==> src/rtl/uart_msg_seq_if.sv <==
// uart_msg_seq_if: byte stream handshake toward a UART transmitter
interface uart_msg_seq_if;
  logic [7:0] tx_data;
  logic       tx_valid;
  logic       tx_ready;
  modport master(output tx_data, tx_valid, input tx_ready);
  modport slave(input tx_data, tx_valid, output tx_ready);
endinterface

==> src/rtl/uart_msg_seq.sv <==
// uart_msg_seq: periodic "CH<d>:HHHH\r\n" message generator carrying the completed-message count
module uart_msg_seq #(
  parameter int CHANNEL    = 0,
  parameter int GAP_CYCLES = 1000
) (
  input  logic           clk,
  input  logic           rst_n,
  input  logic           enable,
  uart_msg_seq_if.master tx,
  output logic           busy,
  output logic [15:0]    msg_count
);
  typedef enum logic [1:0] {IDLE, GAP, SEND} state_t;
  state_t      state, state_n;
  logic [19:0] gap_cnt;
  logic [3:0]  idx, idx_n, nib;
  logic [15:0] snap;
  logic [7:0]  hex, nxt_byte;
  logic        xfer, last, gap_done;
  always_comb begin
    xfer     = state == SEND && tx.tx_valid && tx.tx_ready;
    last     = xfer && idx == 4'd9;
    gap_done = gap_cnt == 20'(GAP_CYCLES);
    state_n  = state == IDLE ? (enable ? GAP : IDLE) :
               state == GAP  ? (!enable ? IDLE : gap_done ? SEND : GAP) :
               last          ? (enable ? GAP : IDLE) : SEND;
  end
  // next byte is built from the snapshot so count updates never leak into a message
  always_comb begin
    idx_n    = idx + 4'd1;
    nib      = idx_n == 4'd4 ? snap[15:12] : idx_n == 4'd5 ? snap[11:8] :
               idx_n == 4'd6 ? snap[7:4]   : snap[3:0];
    hex      = nib < 4'd10 ? {4'h3, nib} : {4'h0, nib} + 8'h37;
    nxt_byte = idx_n == 4'd1 ? 8'h48 : idx_n == 4'd2 ? 8'h30 + 8'(CHANNEL) :
               idx_n == 4'd3 ? 8'h3A : idx_n <= 4'd7 ? hex :
               idx_n == 4'd8 ? 8'h0D : 8'h0A;
  end
  always_ff @(posedge clk or negedge rst_n)
    if (!rst_n) state <= IDLE;
    else state <= state_n;
  always_ff @(posedge clk or negedge rst_n) begin
    if (!rst_n) begin
      gap_cnt     <= '0;
      idx         <= '0;
      snap        <= '0;
      msg_count   <= '0;
      tx.tx_valid <= 1'b0;
      tx.tx_data  <= '0;
    end else begin
      gap_cnt <= state == GAP ? gap_cnt + 20'd1 : 20'd0;
      if (state == GAP && state_n == SEND) begin
        tx.tx_valid <= 1'b1;
        tx.tx_data  <= 8'h43;
        idx         <= '0;
        snap        <= msg_count;
      end else if (last) begin
        tx.tx_valid <= 1'b0;
        tx.tx_data  <= '0;
        idx         <= '0;
        msg_count   <= msg_count + 16'd1;
      end else if (xfer) begin
        tx.tx_data <= nxt_byte;
        idx        <= idx_n;
      end
    end
  end
  assign busy = state == SEND;
endmodule

==> src/flat_wrapper.sv <==
// flat-port wrapper written by rule: the top's interface ports become plain ports
module uart_msg_seq_flat 
#(
  parameter int CHANNEL    = 0,
  parameter int GAP_CYCLES = 1000
)
  (clk, rst_n, enable, busy, msg_count, tx_tx_data, tx_tx_valid, tx_tx_ready);
  uart_msg_seq_if tx_i ();
  input  logic clk;
  input  logic rst_n;
  input  logic enable;
  output logic busy;
  output logic [15:0] msg_count;
  output wire logic [$bits(tx_i.tx_data)-1:0] tx_tx_data;
  output wire logic [$bits(tx_i.tx_valid)-1:0] tx_tx_valid;
  input wire logic [$bits(tx_i.tx_ready)-1:0] tx_tx_ready;
  assign tx_tx_data = tx_i.tx_data;
  assign tx_tx_valid = tx_i.tx_valid;
  assign tx_i.tx_ready = tx_tx_ready;
  uart_msg_seq #(.CHANNEL(CHANNEL), .GAP_CYCLES(GAP_CYCLES)) u_core (.clk(clk), .rst_n(rst_n), .enable(enable), .tx(tx_i), .busy(busy), .msg_count(msg_count));
endmodule
==> config.mk <==
export PLATFORM = asap7
export DESIGN_NAME = uart_msg_seq_flat
export DESIGN_NICKNAME = d
export VERILOG_FILES = /design/src/rtl/uart_msg_seq_if.sv /design/src/rtl/uart_msg_seq.sv /design/src/flat_wrapper.sv
export SDC_FILE = /design/constraint.sdc
export NUM_CORES = 1
export LEC_CHECK = 0
export ABC_AREA = 1
export BUFFER_PORTS_ARGS = -buffer_cell BUFx2_ASAP7_75t_R
export CAP_MARGIN = 30
export CORE_MARGIN = 3
export CORE_UTILIZATION = 65
export CORNER = TC
export CTS_CLUSTER_DIAMETER = 20
export DETAILED_ROUTE_END_ITERATION = 7
export PLACE_DENSITY = 0.93
export SYNTH_ARGS = -nofsm -noshare
export SYNTH_HDL_FRONTEND = slang
export SYNTH_SLANG_ARGS = --single-unit
==> constraint.sdc <==
# times in ps, capacitances in fF
create_clock -name clk -period 920 [get_ports clk]
set_input_delay 92 -clock clk [delete_from_list [all_inputs] [get_ports clk]]
set_output_delay 92 -clock clk [all_outputs]
set_load 10 [all_outputs]
==> flow_results.xml, run 1 <==
<?xml version="1.0" encoding="UTF-8"?>
<metrics>
  <group name="grt">
    <metric name="residual_overflow_from_global_routing" unit="">0</metric>
    <metric name="total_grt_usage" unit="%">5.22</metric>
    <metric name="grt_util_m3" unit="%">10.6</metric>
    <metric name="grt-busiest-layer" unit="">M2</metric>
    <metric name="grt_use_m2" unit="%">11.5</metric>
    <metric name="grt_max_degree" unit="">66</metric>
    <metric name="globalRoutem4Util" unit="%">2.03</metric>
    <metric name="grt_pass1_wl" unit="microns">1640</metric>
    <metric name="grt_pass1_vias" unit="">3499</metric>
  </group>
  <group name="critical_path">
    <metric name="reg2regPathDepth" unit="">10</metric>
    <metric name="slowest_delay" unit="ps">77</metric>
    <metric name="crit_start" unit="">u_core.state[1]$_DFF_PN0_</metric>
    <metric name="timing.critical_path.slowest_stage_cell" unit="">DFFASRHQNx1_ASAP7_75t_R</metric>
    <metric name="cp_data_required_time" unit="ps">961</metric>
    <metric name="critPathTopFamily" unit="">simple AND/OR/NAND/NOR gates</metric>
    <metric name="worstReg2RegStart" unit="">u_core.state[1]$_DFF_PN0_</metric>
    <metric name="startpoint_type" unit="">flip-flop</metric>
    <metric name="worst_r2r_endpoint" unit="">u_core.tx.tx_data[3]$_DFFE_PN0P_</metric>
    <metric name="timing.critical_path.buf_inv" unit="">2</metric>
    <metric name="path_cells" unit="">INVx1 -&gt; NOR2x1 -&gt; INVx1 -&gt; NAND2x1 -&gt; OAI21x1 -&gt; NAND3x2 -&gt; NOR2x2 -&gt; NOR2x2 -&gt; NAND2x1 -&gt; OAI21x1</metric>
    <metric name="critical_path.max_fanout" unit="">35</metric>
    <metric name="cp-end-kind" unit="">flip-flop</metric>
    <metric name="r2r_setup_slk" unit="ps">437</metric>
    <metric name="criticalPathCategory" unit="">flip-flop to flip-flop</metric>
    <metric name="cp.arrival" unit="ps">524</metric>
  </group>
  <group name="worst_hold_path">
    <metric name="timing.hold.worst.start" unit="">enable</metric>
    <metric name="holdPathStages" unit="">3</metric>
    <metric name="hp-class" unit="">input port to flip-flop</metric>
    <metric name="timing.hold.worst_endpoint" unit="">u_core.state[0]$_DFF_PN0_</metric>
  </group>
  <group name="synth">
    <metric name="synth_simple_gate_area_share" unit="%">28.4</metric>
    <metric name="postSynthAreaPerCell" unit="sq um">0.134</metric>
    <metric name="synth_comb_area_leader" unit="">simple AND/OR/NAND/NOR gates</metric>
    <metric name="postSynthRegisterBits" unit="">65</metric>
    <metric name="synth_cell_types" unit="">31</metric>
    <metric name="synthDominantCellAreaShare" unit="%">43.6</metric>
    <metric name="yosys-top-cells-area" unit="">DFFASRHQNx1_ASAP7_75t_R, NOR2x1_ASAP7_75t_R, NAND2x1_ASAP7_75t_R</metric>
    <metric name="synth_fa_ha_area_share" unit="%">0</metric>
    <metric name="yosysMostFrequentCell" unit="">INVx1_ASAP7_75t_R</metric>
    <metric name="syn-instance-count" unit="">421</metric>
    <metric name="async_flop_share" unit="%">100</metric>
    <metric name="post_synthesis_xor_xnor_area_fraction" unit="%">3.97</metric>
    <metric name="synth_compound_gate_area_share" unit="%">15.4</metric>
    <metric name="yosysWarnings" unit="">1</metric>
    <metric name="synth_sequential_area_ratio" unit="%">43.6</metric>
    <metric name="synth_area" unit="sq um">56.5</metric>
    <metric name="yosys-top-cells-count" unit="">INVx1_ASAP7_75t_R, DFFASRHQNx1_ASAP7_75t_R, NOR2x1_ASAP7_75t_R</metric>
    <metric name="synthDominantAreaCellType" unit="">DFFASRHQNx1_ASAP7_75t_R</metric>
    <metric name="ys_dominant_reg_cell" unit="">DFFASRHQNx1_ASAP7_75t_R</metric>
  </group>
  <group name="floorplan">
    <metric name="initial_core_utilization" unit="%">68.3</metric>
    <metric name="rows" unit="">33</metric>
    <metric name="top_level_ports" unit="">30</metric>
    <metric name="floorplan.core_area" unit="sq um">82.8</metric>
    <metric name="dieArea" unit="sq um">235</metric>
    <metric name="die_h" unit="microns">15.3</metric>
    <metric name="die_x" unit="microns">15.3</metric>
  </group>
  <group name="timing">
    <metric name="timing_worst_slew_pin_value" unit="ps">201</metric>
    <metric name="timing.final.hold_violations" unit="">0</metric>
    <metric name="max_freq" unit="MHz">2070</metric>
    <metric name="grt_setup_unrepaired" unit="">no</metric>
    <metric name="setup_violations" unit="">0</metric>
    <metric name="finClkSkew" unit="ps">6.72</metric>
    <metric name="slew-limit-headroom" unit="%">37.1</metric>
    <metric name="timing.setup.tns" unit="ps">0</metric>
    <metric name="finalWorstSetupSlack" unit="ps">437</metric>
    <metric name="final.period_utilization" unit="%">52.5</metric>
    <metric name="final_max_slew_viol_count" unit="">0</metric>
    <metric name="min_period" unit="ps">483</metric>
  </group>
  <group name="finish">
    <metric name="nets" unit="">514</metric>
    <metric name="layout.filler_cells" unit="">377</metric>
    <metric name="finalCoreUtilization" unit="%">76.7</metric>
    <metric name="flow.area_growth_from_synthesis" unit="%">12.3</metric>
    <metric name="layout.cells.non_filler" unit="">581</metric>
    <metric name="antenna-diode-count" unit="">0</metric>
    <metric name="drive_gt1_share" unit="%">19.4</metric>
  </group>
  <group name="clock_tree">
    <metric name="postCtsSetupRepairBufs" unit="">0</metric>
    <metric name="cts_repair_resized_insts" unit="">0</metric>
    <metric name="clock_sink_count" unit="">65</metric>
    <metric name="clk_path_buf_depth" unit="">2</metric>
    <metric name="worstSkewPairLatency" unit="ps">62</metric>
    <metric name="clk_pin_slew_worst_paths" unit="ps">33</metric>
    <metric name="cts_buffers" unit="">9</metric>
    <metric name="postCtsHoldBufs" unit="">0</metric>
    <metric name="htree_num_levels" unit="">3</metric>
    <metric name="cts-root-buf" unit="">BUFx2_ASAP7_75t_R</metric>
    <metric name="tritoncts" unit="">done</metric>
  </group>
  <group name="job">
    <metric name="max-cap-violations" unit="">0</metric>
  </group>
  <group name="place">
    <metric name="gp_routability_congestion" unit="">0.539</metric>
    <metric name="place_ws" unit="ps">419</metric>
    <metric name="buffer_ports.inserted" unit="">28</metric>
    <metric name="detailed_place_hpwl" unit="microns">777</metric>
    <metric name="placedCellCount" unit="">565</metric>
  </group>
  <group name="power_and_ir_drop">
    <metric name="power.static_leakage" unit="nW">41.8</metric>
    <metric name="powerDensity" unit="nW/um^2">6530</metric>
    <metric name="irDropWorstVdd" unit="mV">2.39</metric>
  </group>
  <group name="route">
    <metric name="firstDrtPassIters" unit="">4</metric>
    <metric name="detail-route-antenna-nets" unit="">0</metric>
    <metric name="num_vias" unit="">3767</metric>
    <metric name="postRouteWirelength" unit="microns">993</metric>
    <metric name="detailedRoute.firstIterationViolations" unit="">107</metric>
    <metric name="drt-wirelength-per-cell" unit="microns">1.71</metric>
    <metric name="drc" unit="">0</metric>
    <metric name="vias_per_cell" unit="">6.48</metric>
  </group>
  <group name="run_status">
    <metric name="status" unit="">finished, final reports clean</metric>
  </group>
</metrics>
## worst reg2reg max path: stages, from the launching register on
cell	delay [ps]
DFFASRHQNx1_ASAP7_75t_R	77
INVx1_ASAP7_75t_R	16
NOR2x1_ASAP7_75t_R	59
INVx1_ASAP7_75t_R	73
NAND2x1_ASAP7_75t_R	43
OAI21x1_ASAP7_75t_R	29
NAND3x2_ASAP7_75t_R	25
NOR2x2_ASAP7_75t_R	64
NOR2x2_ASAP7_75t_R	46
NAND2x1_ASAP7_75t_R	18
OAI21x1_ASAP7_75t_R	10
## sequential cells by signal, indices dropped and copies added (netlist names)
name / flops
u_core.msg_count: 16
u_core.gap_cnt: 20
u_core.state: 2
u_core.tx.tx_data: 6
u_core.idx: 4
u_core.snap: 16
u_core.tx.tx_valid: 1
## per-stage QoR
step / cell area, sq um / power [mW] / hold slack [ps]
2_1_floorplan: 59.3 / 0.336 / 55.4
3_3_place_gp: 61.9 / 0.357 / 57.7
3_5_place_dp: 61.9 / 0.362 / 58.0
4_1_cts: 63.5 / 0.416 / 46.8
5_1_grt: 63.5 / 0.432 / 43.3
6_report: 63.5 / 0.415 / 47.3
## layer usage
| layer | share of wire, % | vias to the layer above | routed length, microns |
|---|---|---|---|
| M1 | - | 1441 | - |
| M2 | 34 | 2016 | 339 |
| M3 | 50 | 285 | 501 |
| M4 | 13 | 25 | 128 |
| M5 | 2.4 | 0 | 24 |
| M6 | 0 | 0 | 0 |
| M7 | 0 | - | 0 |
## final cells by class
class | instances | area (sq um) | area share (%)
inverters | 73 | 3.30 | 5.19
repair buffers | 29 | 2.13 | 3.35
flip-flops and latches | 65 | 24.6 | 38.8
tie cells | 66 | 2.89 | 4.55
clock inverters | 1 | 0.0729 | 0.115
clock buffers | 15 | 1.53 | 2.41
multi-input cells | 266 | 27.0 | 42.5
well taps | 66 | 1.92 | 3.03
## report_power, final
group | internal, mW | switching [mW]
sequential | 0.102 | 0.0267
clock | 0.0276 | 0.0280
combinational | 0.0800 | 0.150
## layout by cell type (no fill, tap or decap)
master	count
XNOR2x2_ASAP7_75t_R	1
OA21x2_ASAP7_75t_R	7
TIELOx1_ASAP7_75t_R	1
TIEHIx1_ASAP7_75t_R	65
INVx2_ASAP7_75t_R	4
XOR2x2_ASAP7_75t_R	13
INVx1_ASAP7_75t_R	68
OR3x1_ASAP7_75t_R	6
AND4x1_ASAP7_75t_R	9
DFFASRHQNx1_ASAP7_75t_R	65
BUFx10_ASAP7_75t_R	1
NOR2x2_ASAP7_75t_R	3
INVx3_ASAP7_75t_R	1
NAND2x1_ASAP7_75t_R	49
OR2x2_ASAP7_75t_R	1
AND3x1_ASAP7_75t_R	18
INVx4_ASAP7_75t_R	1
NOR3x1_ASAP7_75t_R	3
BUFx8_ASAP7_75t_R	3
NOR2x1_ASAP7_75t_R	55
OR5x1_ASAP7_75t_R	1
BUFx2_ASAP7_75t_R	39
NAND3x2_ASAP7_75t_R	1
OAI22x1_ASAP7_75t_R	2
NAND3x1_ASAP7_75t_R	4
BUFx3_ASAP7_75t_R	1
AO21x1_ASAP7_75t_R	22
OAI21x1_ASAP7_75t_R	19
AO21x2_ASAP7_75t_R	12
AOI21x1_ASAP7_75t_R	19
OR4x1_ASAP7_75t_R	8
AND2x2_ASAP7_75t_R	12
AOI22x1_ASAP7_75t_R	1
## worst max-delay path by stage
stage / depth (start not counted) / endpoint
2_1_floorplan: 12 / u_core.snap[14]$_DFFE_PN0P_
3_3_place_gp: 12 / u_core.tx.tx_data[3]$_DFFE_PN0P_
3_5_place_dp: 12 / u_core.tx.tx_data[3]$_DFFE_PN0P_
4_1_cts: 10 / u_core.tx.tx_data[3]$_DFFE_PN0P_
5_1_grt: 10 / u_core.tx.tx_data[5]$_DFFE_PN0P_
6_report: 10 / u_core.tx.tx_data[3]$_DFFE_PN0P_
## cell families (layout without fill, tap and decap cells)
group                     Yosys count  after routing
buffers and inverters              88            118
AOI/OAI and AO/OA                  82             82
other                               2             66
xor gates and xnor gates           14             14
and+or+nand+nor                   170            170
DFF                                65             65
Note: power is estimated with default switching activity, not from simulation.
==> run 2: changes to the inputs <==
CORE_UTILIZATION = 61   (was 65)
PLACE_DENSITY = 0.88   (was 0.93)
clock period = 475 ps   (was 920 ps; I/O delays follow)
==> run 2 against run 1 <==
  * Cell count rose by 1.0%
  * Sequential power rose by 93%
  * Flip-flop and latch count did not move
  * Critical path type unchanged
  * Largest cell class unchanged
==> flow_results.xml, run 2 (same netlist as run 1, synthesis figures left out) <==
<?xml version="1.0" encoding="UTF-8"?>
<metrics>
  <group name="job">
    <metric name="max-cap-violations" unit="">0</metric>
  </group>
  <group name="clock_tree">
    <metric name="clk_path_buf_depth" unit="">2</metric>
    <metric name="htree_num_levels" unit="">3</metric>
    <metric name="clock_sink_count" unit="">65</metric>
    <metric name="tritoncts" unit="">done</metric>
    <metric name="cts_buffers" unit="">9</metric>
    <metric name="worstSkewPairLatency" unit="ps">66</metric>
    <metric name="clk_pin_slew_worst_paths" unit="ps">38</metric>
    <metric name="cts-root-buf" unit="">BUFx2_ASAP7_75t_R</metric>
    <metric name="cts_repair_resized_insts" unit="">0</metric>
  </group>
  <group name="grt">
    <metric name="total_grt_usage" unit="%">5.00</metric>
    <metric name="grt_pass1_vias" unit="">3455</metric>
    <metric name="grt_pass1_wl" unit="microns">1630</metric>
    <metric name="residual_overflow_from_global_routing" unit="">0</metric>
    <metric name="grt_max_degree" unit="">37</metric>
  </group>
  <group name="run_status">
    <metric name="status" unit="">finished, final reports clean</metric>
  </group>
  <group name="power_and_ir_drop">
    <metric name="irDropWorstVdd" unit="mV">4.78</metric>
    <metric name="sw_frac_of_total" unit="%">50.6</metric>
    <metric name="power_switching" unit="uW">402</metric>
    <metric name="power.static_leakage" unit="nW">42.3</metric>
    <metric name="p_clk_share" unit="%">12.4</metric>
    <metric name="pwr-share-seq" unit="%">31.3</metric>
    <metric name="p_int" unit="uW">393</metric>
    <metric name="part_of_the_power_in_combinational_logic" unit="%">56.3</metric>
    <metric name="powerDensity" unit="nW/um^2">12500</metric>
  </group>
  <group name="critical_path">
    <metric name="reg2regPathDepth" unit="">11</metric>
    <metric name="startpoint_type" unit="">flip-flop</metric>
    <metric name="cp_data_required_time" unit="ps">523</metric>
    <metric name="cp.arrival" unit="ps">461</metric>
    <metric name="critical_path.max_fanout" unit="">22</metric>
    <metric name="cp-end-kind" unit="">flip-flop</metric>
    <metric name="criticalPathCategory" unit="">flip-flop to flip-flop</metric>
  </group>
  <group name="route">
    <metric name="m3WireLength" unit="microns">499</metric>
    <metric name="drc" unit="">0</metric>
    <metric name="routed-wl-m4" unit="microns">106</metric>
    <metric name="postRouteWirelength" unit="microns">983</metric>
    <metric name="drt-wirelength-per-cell" unit="microns">1.67</metric>
    <metric name="detail-route-antenna-nets" unit="">0</metric>
    <metric name="detailedRoute.firstIterationViolations" unit="">62</metric>
    <metric name="vias_per_cell" unit="">6.33</metric>
    <metric name="wl_m2" unit="microns">352</metric>
    <metric name="firstDrtPassIters" unit="">2</metric>
    <metric name="num_vias" unit="">3717</metric>
  </group>
  <group name="floorplan">
    <metric name="die_h" unit="microns">15.6</metric>
    <metric name="floorplan.core_area" unit="sq um">87.7</metric>
    <metric name="die_x" unit="microns">15.6</metric>
    <metric name="top_level_ports" unit="">30</metric>
    <metric name="rows" unit="">34</metric>
    <metric name="initial_core_utilization" unit="%">64.4</metric>
    <metric name="dieArea" unit="sq um">244</metric>
  </group>
  <group name="worst_hold_path">
    <metric name="hp-class" unit="">input port to async pin</metric>
  </group>
  <group name="timing">
    <metric name="max_freq" unit="MHz">2420</metric>
    <metric name="min_period" unit="ps">414</metric>
    <metric name="hold_ws" unit="ps">0.527</metric>
    <metric name="timing.setup.tns" unit="ps">0</metric>
    <metric name="slew-limit-headroom" unit="%">49.2</metric>
    <metric name="timing.final.hold_violations" unit="">0</metric>
    <metric name="finClkSkew" unit="ps">7.63</metric>
    <metric name="timing_worst_slew_pin_value" unit="ps">163</metric>
    <metric name="setup_violations" unit="">0</metric>
    <metric name="final_max_slew_viol_count" unit="">0</metric>
    <metric name="final.period_utilization" unit="%">87.1</metric>
    <metric name="grt_setup_unrepaired" unit="">no</metric>
  </group>
  <group name="finish">
    <metric name="antenna-diode-count" unit="">0</metric>
    <metric name="multi_input_area" unit="sq um">27.0</metric>
    <metric name="layout_top_registers" unit="">u_core.gap_cnt x20, u_core.msg_count x16, u_core.snap x16</metric>
    <metric name="seqCellArea" unit="sq um">24.6</metric>
    <metric name="registers.top_by_ff_count" unit="">u_core.gap_cnt</metric>
    <metric name="layout_commonest_cell" unit="">INVx1_ASAP7_75t_R</metric>
    <metric name="drive_gt1_share" unit="%">20.0</metric>
    <metric name="nets" unit="">518</metric>
    <metric name="largest_register_ff_count" unit="">20</metric>
    <metric name="flow.area_growth_from_synthesis" unit="%">12.7</metric>
    <metric name="layout_common_cells" unit="">INVx1_ASAP7_75t_R, DFFASRHQNx1_ASAP7_75t_R, TIEHIx1_ASAP7_75t_R, NOR2x1_ASAP7_75t_R, NAND2x1_ASAP7_75t_R</metric>
    <metric name="layout.filler_cells" unit="">452</metric>
  </group>
  <group name="place">
    <metric name="gp_routability_congestion" unit="">0.553</metric>
    <metric name="detailed_place_hpwl" unit="microns">764</metric>
    <metric name="buffer_ports.inserted" unit="">28</metric>
  </group>
</metrics>
==> run 2: area by class of cell <==
cell class | instances | area share (%)
inverter | 73 | 5.17
tap | 68 | 3.11
multi-input combinational | 266 | 42.4
timing repair buffer | 33 | 3.96
clock inverter | 4 | 0.503
tie | 66 | 4.53
clock buffer | 12 | 1.69
sequential | 65 | 38.7
==> run 2: critical path, cell delays in order (launching register included) <==
cell and delay (ps):
DFFASRHQNx1_ASAP7_75t_R 75, INVx2_ASAP7_75t_R 15, OR4x1_ASAP7_75t_R 67, NOR2x2_ASAP7_75t_R 25, INVx4_ASAP7_75t_R 14, NAND2x1_ASAP7_75t_R 19, OAI21x1_ASAP7_75t_R 28, NAND3x2_ASAP7_75t_R 24
NOR2x2_ASAP7_75t_R 47, BUFx6f_ASAP7_75t_R 44, NOR2x1_ASAP7_75t_R 13, AO21x2_ASAP7_75t_R 17
==> run 2: power groups by stage <==
stage / sequential, mW / clock [mW] / combinational, mW
finish: 0.249 / 0.0983 / 0.448
global route: 0.253 / 0.104 / 0.470
global placement: 0.252 / 0 / 0.444
floorplan: 0.238 / 0 / 0.414
CTS: 0.248 / 0.0987 / 0.451
detailed placement: 0.253 / 0 / 0.450
==> run 2: what timing repair did <==
item,CTS,global route
setup buffers,0,0
endpoints found under the hold margin,1,0
setup endpoints to repair,0,0
hold buffers,1,0
==> run 2: final timing paths <==
kind,from,end,slack [ps]
max,u_core.state[0]$_DFF_PN0_,u_core.snap[5]$_DFFE_PN0P_,61
min,rst_n,u_core.tx.tx_data[0]$_DFFE_PN0P_,0.5
max reg2reg,u_core.state[0]$_DFF_PN0_,u_core.snap[5]$_DFFE_PN0P_,61
min reg2reg,u_core.tx.tx_data[6]$_DFFE_PN0P_,u_core.tx.tx_data[6]$_DFFE_PN0P_,56
max in group asynchronous,rst_n,u_core.msg_count[5]$_DFFE_PN0P_,353
min in group clk,enable,u_core.state[0]$_DFF_PN0_,16
==> run 2: per-stage QoR <==
stage          util, %  instance area, sq um  instances  total power [mW]  setup WS (ps)
5_1_grt           72.6                  63.7        587             0.827           46.6
2_1_floorplan        -                  59.3        485             0.651            116
4_1_cts           72.6                  63.7        587             0.798           63.7
6_report          72.6                  63.7        587             0.795           61.2
3_5_place_dp      71.0                  62.3        570             0.703           72.0
3_3_place_gp      71.0                  62.3        570             0.695           79.4
==> run 2: per-layer routing <==
metal  vias to the layer above  track usage (%)  share of wire, %
M7                           -                0                 0
M6                           0                0                 0
M4                          33             1.74                11
M2                        2019             10.7                36
M3                         216             10.4                51
M1                        1449                -                 -
M5                           0             1.31               2.4
==> run 3: changes to the inputs <==
CELL_PAD_IN_SITES_DETAIL_PLACEMENT = 1   (was default)
CELL_PAD_IN_SITES_GLOBAL_PLACEMENT = 1   (was default)
CORE_UTILIZATION = 49   (was 61)
SLEW_MARGIN = 10   (was default)
==> run 3 against run 2 <==
  * Combinational power about the same
  * Power up 4.1%
  * Global-route usage down 0.20 points
  * Via count up 0.22%
  * Utilization down 14 points
  * Non-clock buffer count unchanged
  * Cell count up 1.4%
  * Largest cell class unchanged
  * First-iteration DRC count up 6.5%
  * Count of clock-buffer cells in the layout up 1
==> flow_results.xml, run 3 (same netlist as run 1, synthesis figures left out) <==
<?xml version="1.0" encoding="UTF-8"?>
<metrics>
  <group name="timing">
    <metric name="finClkSkew" unit="ps">4.57</metric>
    <metric name="max_freq" unit="MHz">2450</metric>
    <metric name="min_period" unit="ps">408</metric>
    <metric name="finalWorstSetupSlack" unit="ps">67.3</metric>
    <metric name="timing.final.hold_violations" unit="">0</metric>
    <metric name="timing_worst_slew_pin_value" unit="ps">214</metric>
    <metric name="final.period_utilization" unit="%">85.8</metric>
    <metric name="slew-limit-headroom" unit="%">33.1</metric>
    <metric name="setup_violations" unit="">0</metric>
    <metric name="timing.setup.tns" unit="ps">0</metric>
    <metric name="final_max_slew_viol_count" unit="">0</metric>
    <metric name="grt_setup_unrepaired" unit="">no</metric>
  </group>
  <group name="finish">
    <metric name="layout_common_cells" unit="">INVx1_ASAP7_75t_R, DFFASRHQNx1_ASAP7_75t_R, TIEHIx1_ASAP7_75t_R, NOR2x1_ASAP7_75t_R, NAND2x1_ASAP7_75t_R</metric>
    <metric name="nets" unit="">518</metric>
    <metric name="registers.top_by_ff_count" unit="">u_core.gap_cnt</metric>
    <metric name="antenna-diode-count" unit="">0</metric>
    <metric name="largest_register_ff_count" unit="">20</metric>
    <metric name="layout.filler_cells" unit="">783</metric>
    <metric name="flow.area_growth_from_synthesis" unit="%">14.1</metric>
    <metric name="multi_input_area" unit="sq um">27.0</metric>
    <metric name="drive_gt1_share" unit="%">20.0</metric>
    <metric name="seqCellArea" unit="sq um">24.6</metric>
    <metric name="layout_commonest_cell" unit="">INVx1_ASAP7_75t_R</metric>
    <metric name="layout_top_registers" unit="">u_core.gap_cnt x20, u_core.msg_count x16, u_core.snap x16</metric>
  </group>
  <group name="floorplan">
    <metric name="floorplan.core_area" unit="sq um">110</metric>
    <metric name="die_h" unit="microns">16.7</metric>
    <metric name="die_x" unit="microns">16.7</metric>
    <metric name="rows" unit="">38</metric>
    <metric name="initial_core_utilization" unit="%">51.5</metric>
    <metric name="dieArea" unit="sq um">280</metric>
    <metric name="top_level_ports" unit="">30</metric>
  </group>
  <group name="route">
    <metric name="num_vias" unit="">3725</metric>
    <metric name="drc" unit="">0</metric>
    <metric name="detail-route-antenna-nets" unit="">0</metric>
    <metric name="firstDrtPassIters" unit="">4</metric>
    <metric name="vias_per_cell" unit="">6.26</metric>
    <metric name="postRouteWirelength" unit="microns">1100</metric>
    <metric name="drt-wirelength-per-cell" unit="microns">1.85</metric>
    <metric name="detailedRoute.firstIterationViolations" unit="">66</metric>
  </group>
  <group name="critical_path">
    <metric name="criticalPathCategory" unit="">flip-flop to flip-flop</metric>
    <metric name="cp_common_cell" unit="">NOR2x2_ASAP7_75t_R</metric>
    <metric name="cp_data_required_time" unit="ps">521</metric>
    <metric name="reg2regPathDepth" unit="">11</metric>
    <metric name="worst_r2r_endpoint" unit="">u_core.snap[6]$_DFFE_PN0P_</metric>
    <metric name="worstReg2RegStart" unit="">u_core.state[0]$_DFF_PN0_</metric>
    <metric name="timing.critical_path.slowest_stage_cell" unit="">DFFASRHQNx1_ASAP7_75t_R</metric>
    <metric name="critical_path.max_fanout" unit="">21</metric>
    <metric name="cp.arrival" unit="ps">454</metric>
    <metric name="cp-end-kind" unit="">flip-flop</metric>
    <metric name="r2r_setup_slk" unit="ps">67</metric>
    <metric name="critPathTopFamily" unit="">simple AND/OR/NAND/NOR gates</metric>
    <metric name="path_cells" unit="">INVx2 -&gt; OR4x1 -&gt; NOR2x2 -&gt; INVx4 -&gt; NAND2x1 -&gt; OAI21x1 -&gt; NAND3x2 -&gt; NOR2x2 -&gt; BUFx6f -&gt; NOR2x1 -&gt; AO21x2</metric>
    <metric name="crit_start" unit="">u_core.state[0]$_DFF_PN0_</metric>
    <metric name="slowest_delay" unit="ps">71</metric>
    <metric name="timing.critical_path.buf_inv" unit="">3</metric>
    <metric name="startpoint_type" unit="">flip-flop</metric>
  </group>
  <group name="clock_tree">
    <metric name="cts_repair_resized_insts" unit="">0</metric>
    <metric name="postCtsSetupRepairBufs" unit="">0</metric>
    <metric name="tritoncts" unit="">done</metric>
    <metric name="worstSkewPairLatency" unit="ps">63</metric>
    <metric name="clk_path_buf_depth" unit="">2</metric>
    <metric name="postCtsHoldBufs" unit="">0</metric>
    <metric name="clk_pin_slew_worst_paths" unit="ps">22</metric>
    <metric name="cts-root-buf" unit="">BUFx4_ASAP7_75t_R</metric>
    <metric name="clock_sink_count" unit="">65</metric>
    <metric name="htree_num_levels" unit="">3</metric>
    <metric name="cts_buffers" unit="">9</metric>
  </group>
  <group name="power_and_ir_drop">
    <metric name="power.static_leakage" unit="nW">43.2</metric>
    <metric name="irDropWorstVdd" unit="mV">4.92</metric>
    <metric name="powerDensity" unit="nW/um^2">12800</metric>
  </group>
  <group name="place">
    <metric name="buffer_ports.inserted" unit="">28</metric>
    <metric name="detailed_place_hpwl" unit="microns">864</metric>
    <metric name="place_ws" unit="ps">72.8</metric>
    <metric name="gp_routability_congestion" unit="">0.523</metric>
  </group>
  <group name="worst_hold_path">
    <metric name="timing.hold.worst.start" unit="">enable</metric>
    <metric name="timing.hold.worst_endpoint" unit="">u_core.state[0]$_DFF_PN0_</metric>
    <metric name="holdPathStages" unit="">3</metric>
    <metric name="hp-class" unit="">input port to flip-flop</metric>
  </group>
  <group name="grt">
    <metric name="grt_pass1_wl" unit="microns">1770</metric>
    <metric name="grt_pass1_vias" unit="">3567</metric>
    <metric name="residual_overflow_from_global_routing" unit="">0</metric>
    <metric name="total_grt_usage" unit="%">4.80</metric>
    <metric name="grt_max_degree" unit="">46</metric>
  </group>
  <group name="job">
    <metric name="max-cap-violations" unit="">0</metric>
  </group>
  <group name="run_status">
    <metric name="status" unit="">finished, final reports clean</metric>
  </group>
</metrics>
[run 3: cell types whose count changed in the layout (fill, tap and decap cells not counted), sizes merged]
cell / before / now
BUF: 45 / 46
INV: 77 / 76
[run 3: worst max-delay path by stage]
stage	to	cells past startpoint
after global routing	u_core.snap[5]$_DFFE_PN0P_	11
after global placement	u_core.tx.tx_data[3]$_DFFE_PN0P_	11
after detailed placement	u_core.snap[3]$_DFFE_PN0P_	11
after floorplan	u_core.snap[14]$_DFFE_PN0P_	12
final	u_core.snap[6]$_DFFE_PN0P_	11
after CTS	u_core.snap[5]$_DFFE_PN0P_	11
[run 3: tightest hold or removal path: stages]
cell                 delay [ps]
BUFx2_ASAP7_75t_R            16
INVx1_ASAP7_75t_R            12
AOI21x1_ASAP7_75t_R          10
[run 3: metrics by stage]
stage	area [sq um]	instances	hold WS (ps)	util, %	power (mW)
floorplan	59.3	485	26.3	-	0.651
global placement	62.6	579	57.7	57.1	0.700
detailed placement	62.6	579	60.2	57.1	0.707
CTS	64.5	595	5.33	58.8	0.834
global route	64.5	595	3.85	58.8	0.862
finish	64.5	595	7.22	58.8	0.828
[run 3: report_power, final]
part / internal, mW / switching (mW)
registers: 0.198 / 0.0506
clock network: 0.0681 / 0.0599
logic: 0.158 / 0.293
total: 0.424 / 0.404
[run 3: metal layers]
metal | vias to the layer above | wire length [microns] | global-route usage (%)
M7 | - | 0 | 0
M6 | 0 | 0 | 0
M5 | 0 | 24 | 1.16
M4 | 33 | 110 | 1.97
M3 | 169 | 564 | 9.75
M2 | 2074 | 403 | 10.4
M1 | 1449 | - | -
[run 3: area by class of cell]
class	instances	area share (%)
tie	66	4.48
sequential	65	38.2
clock inverter	3	0.362
tap	76	3.44
inverter	73	5.11
timing repair buffer	33	3.93
multi-input combinational	266	41.9
clock buffer	13	2.60
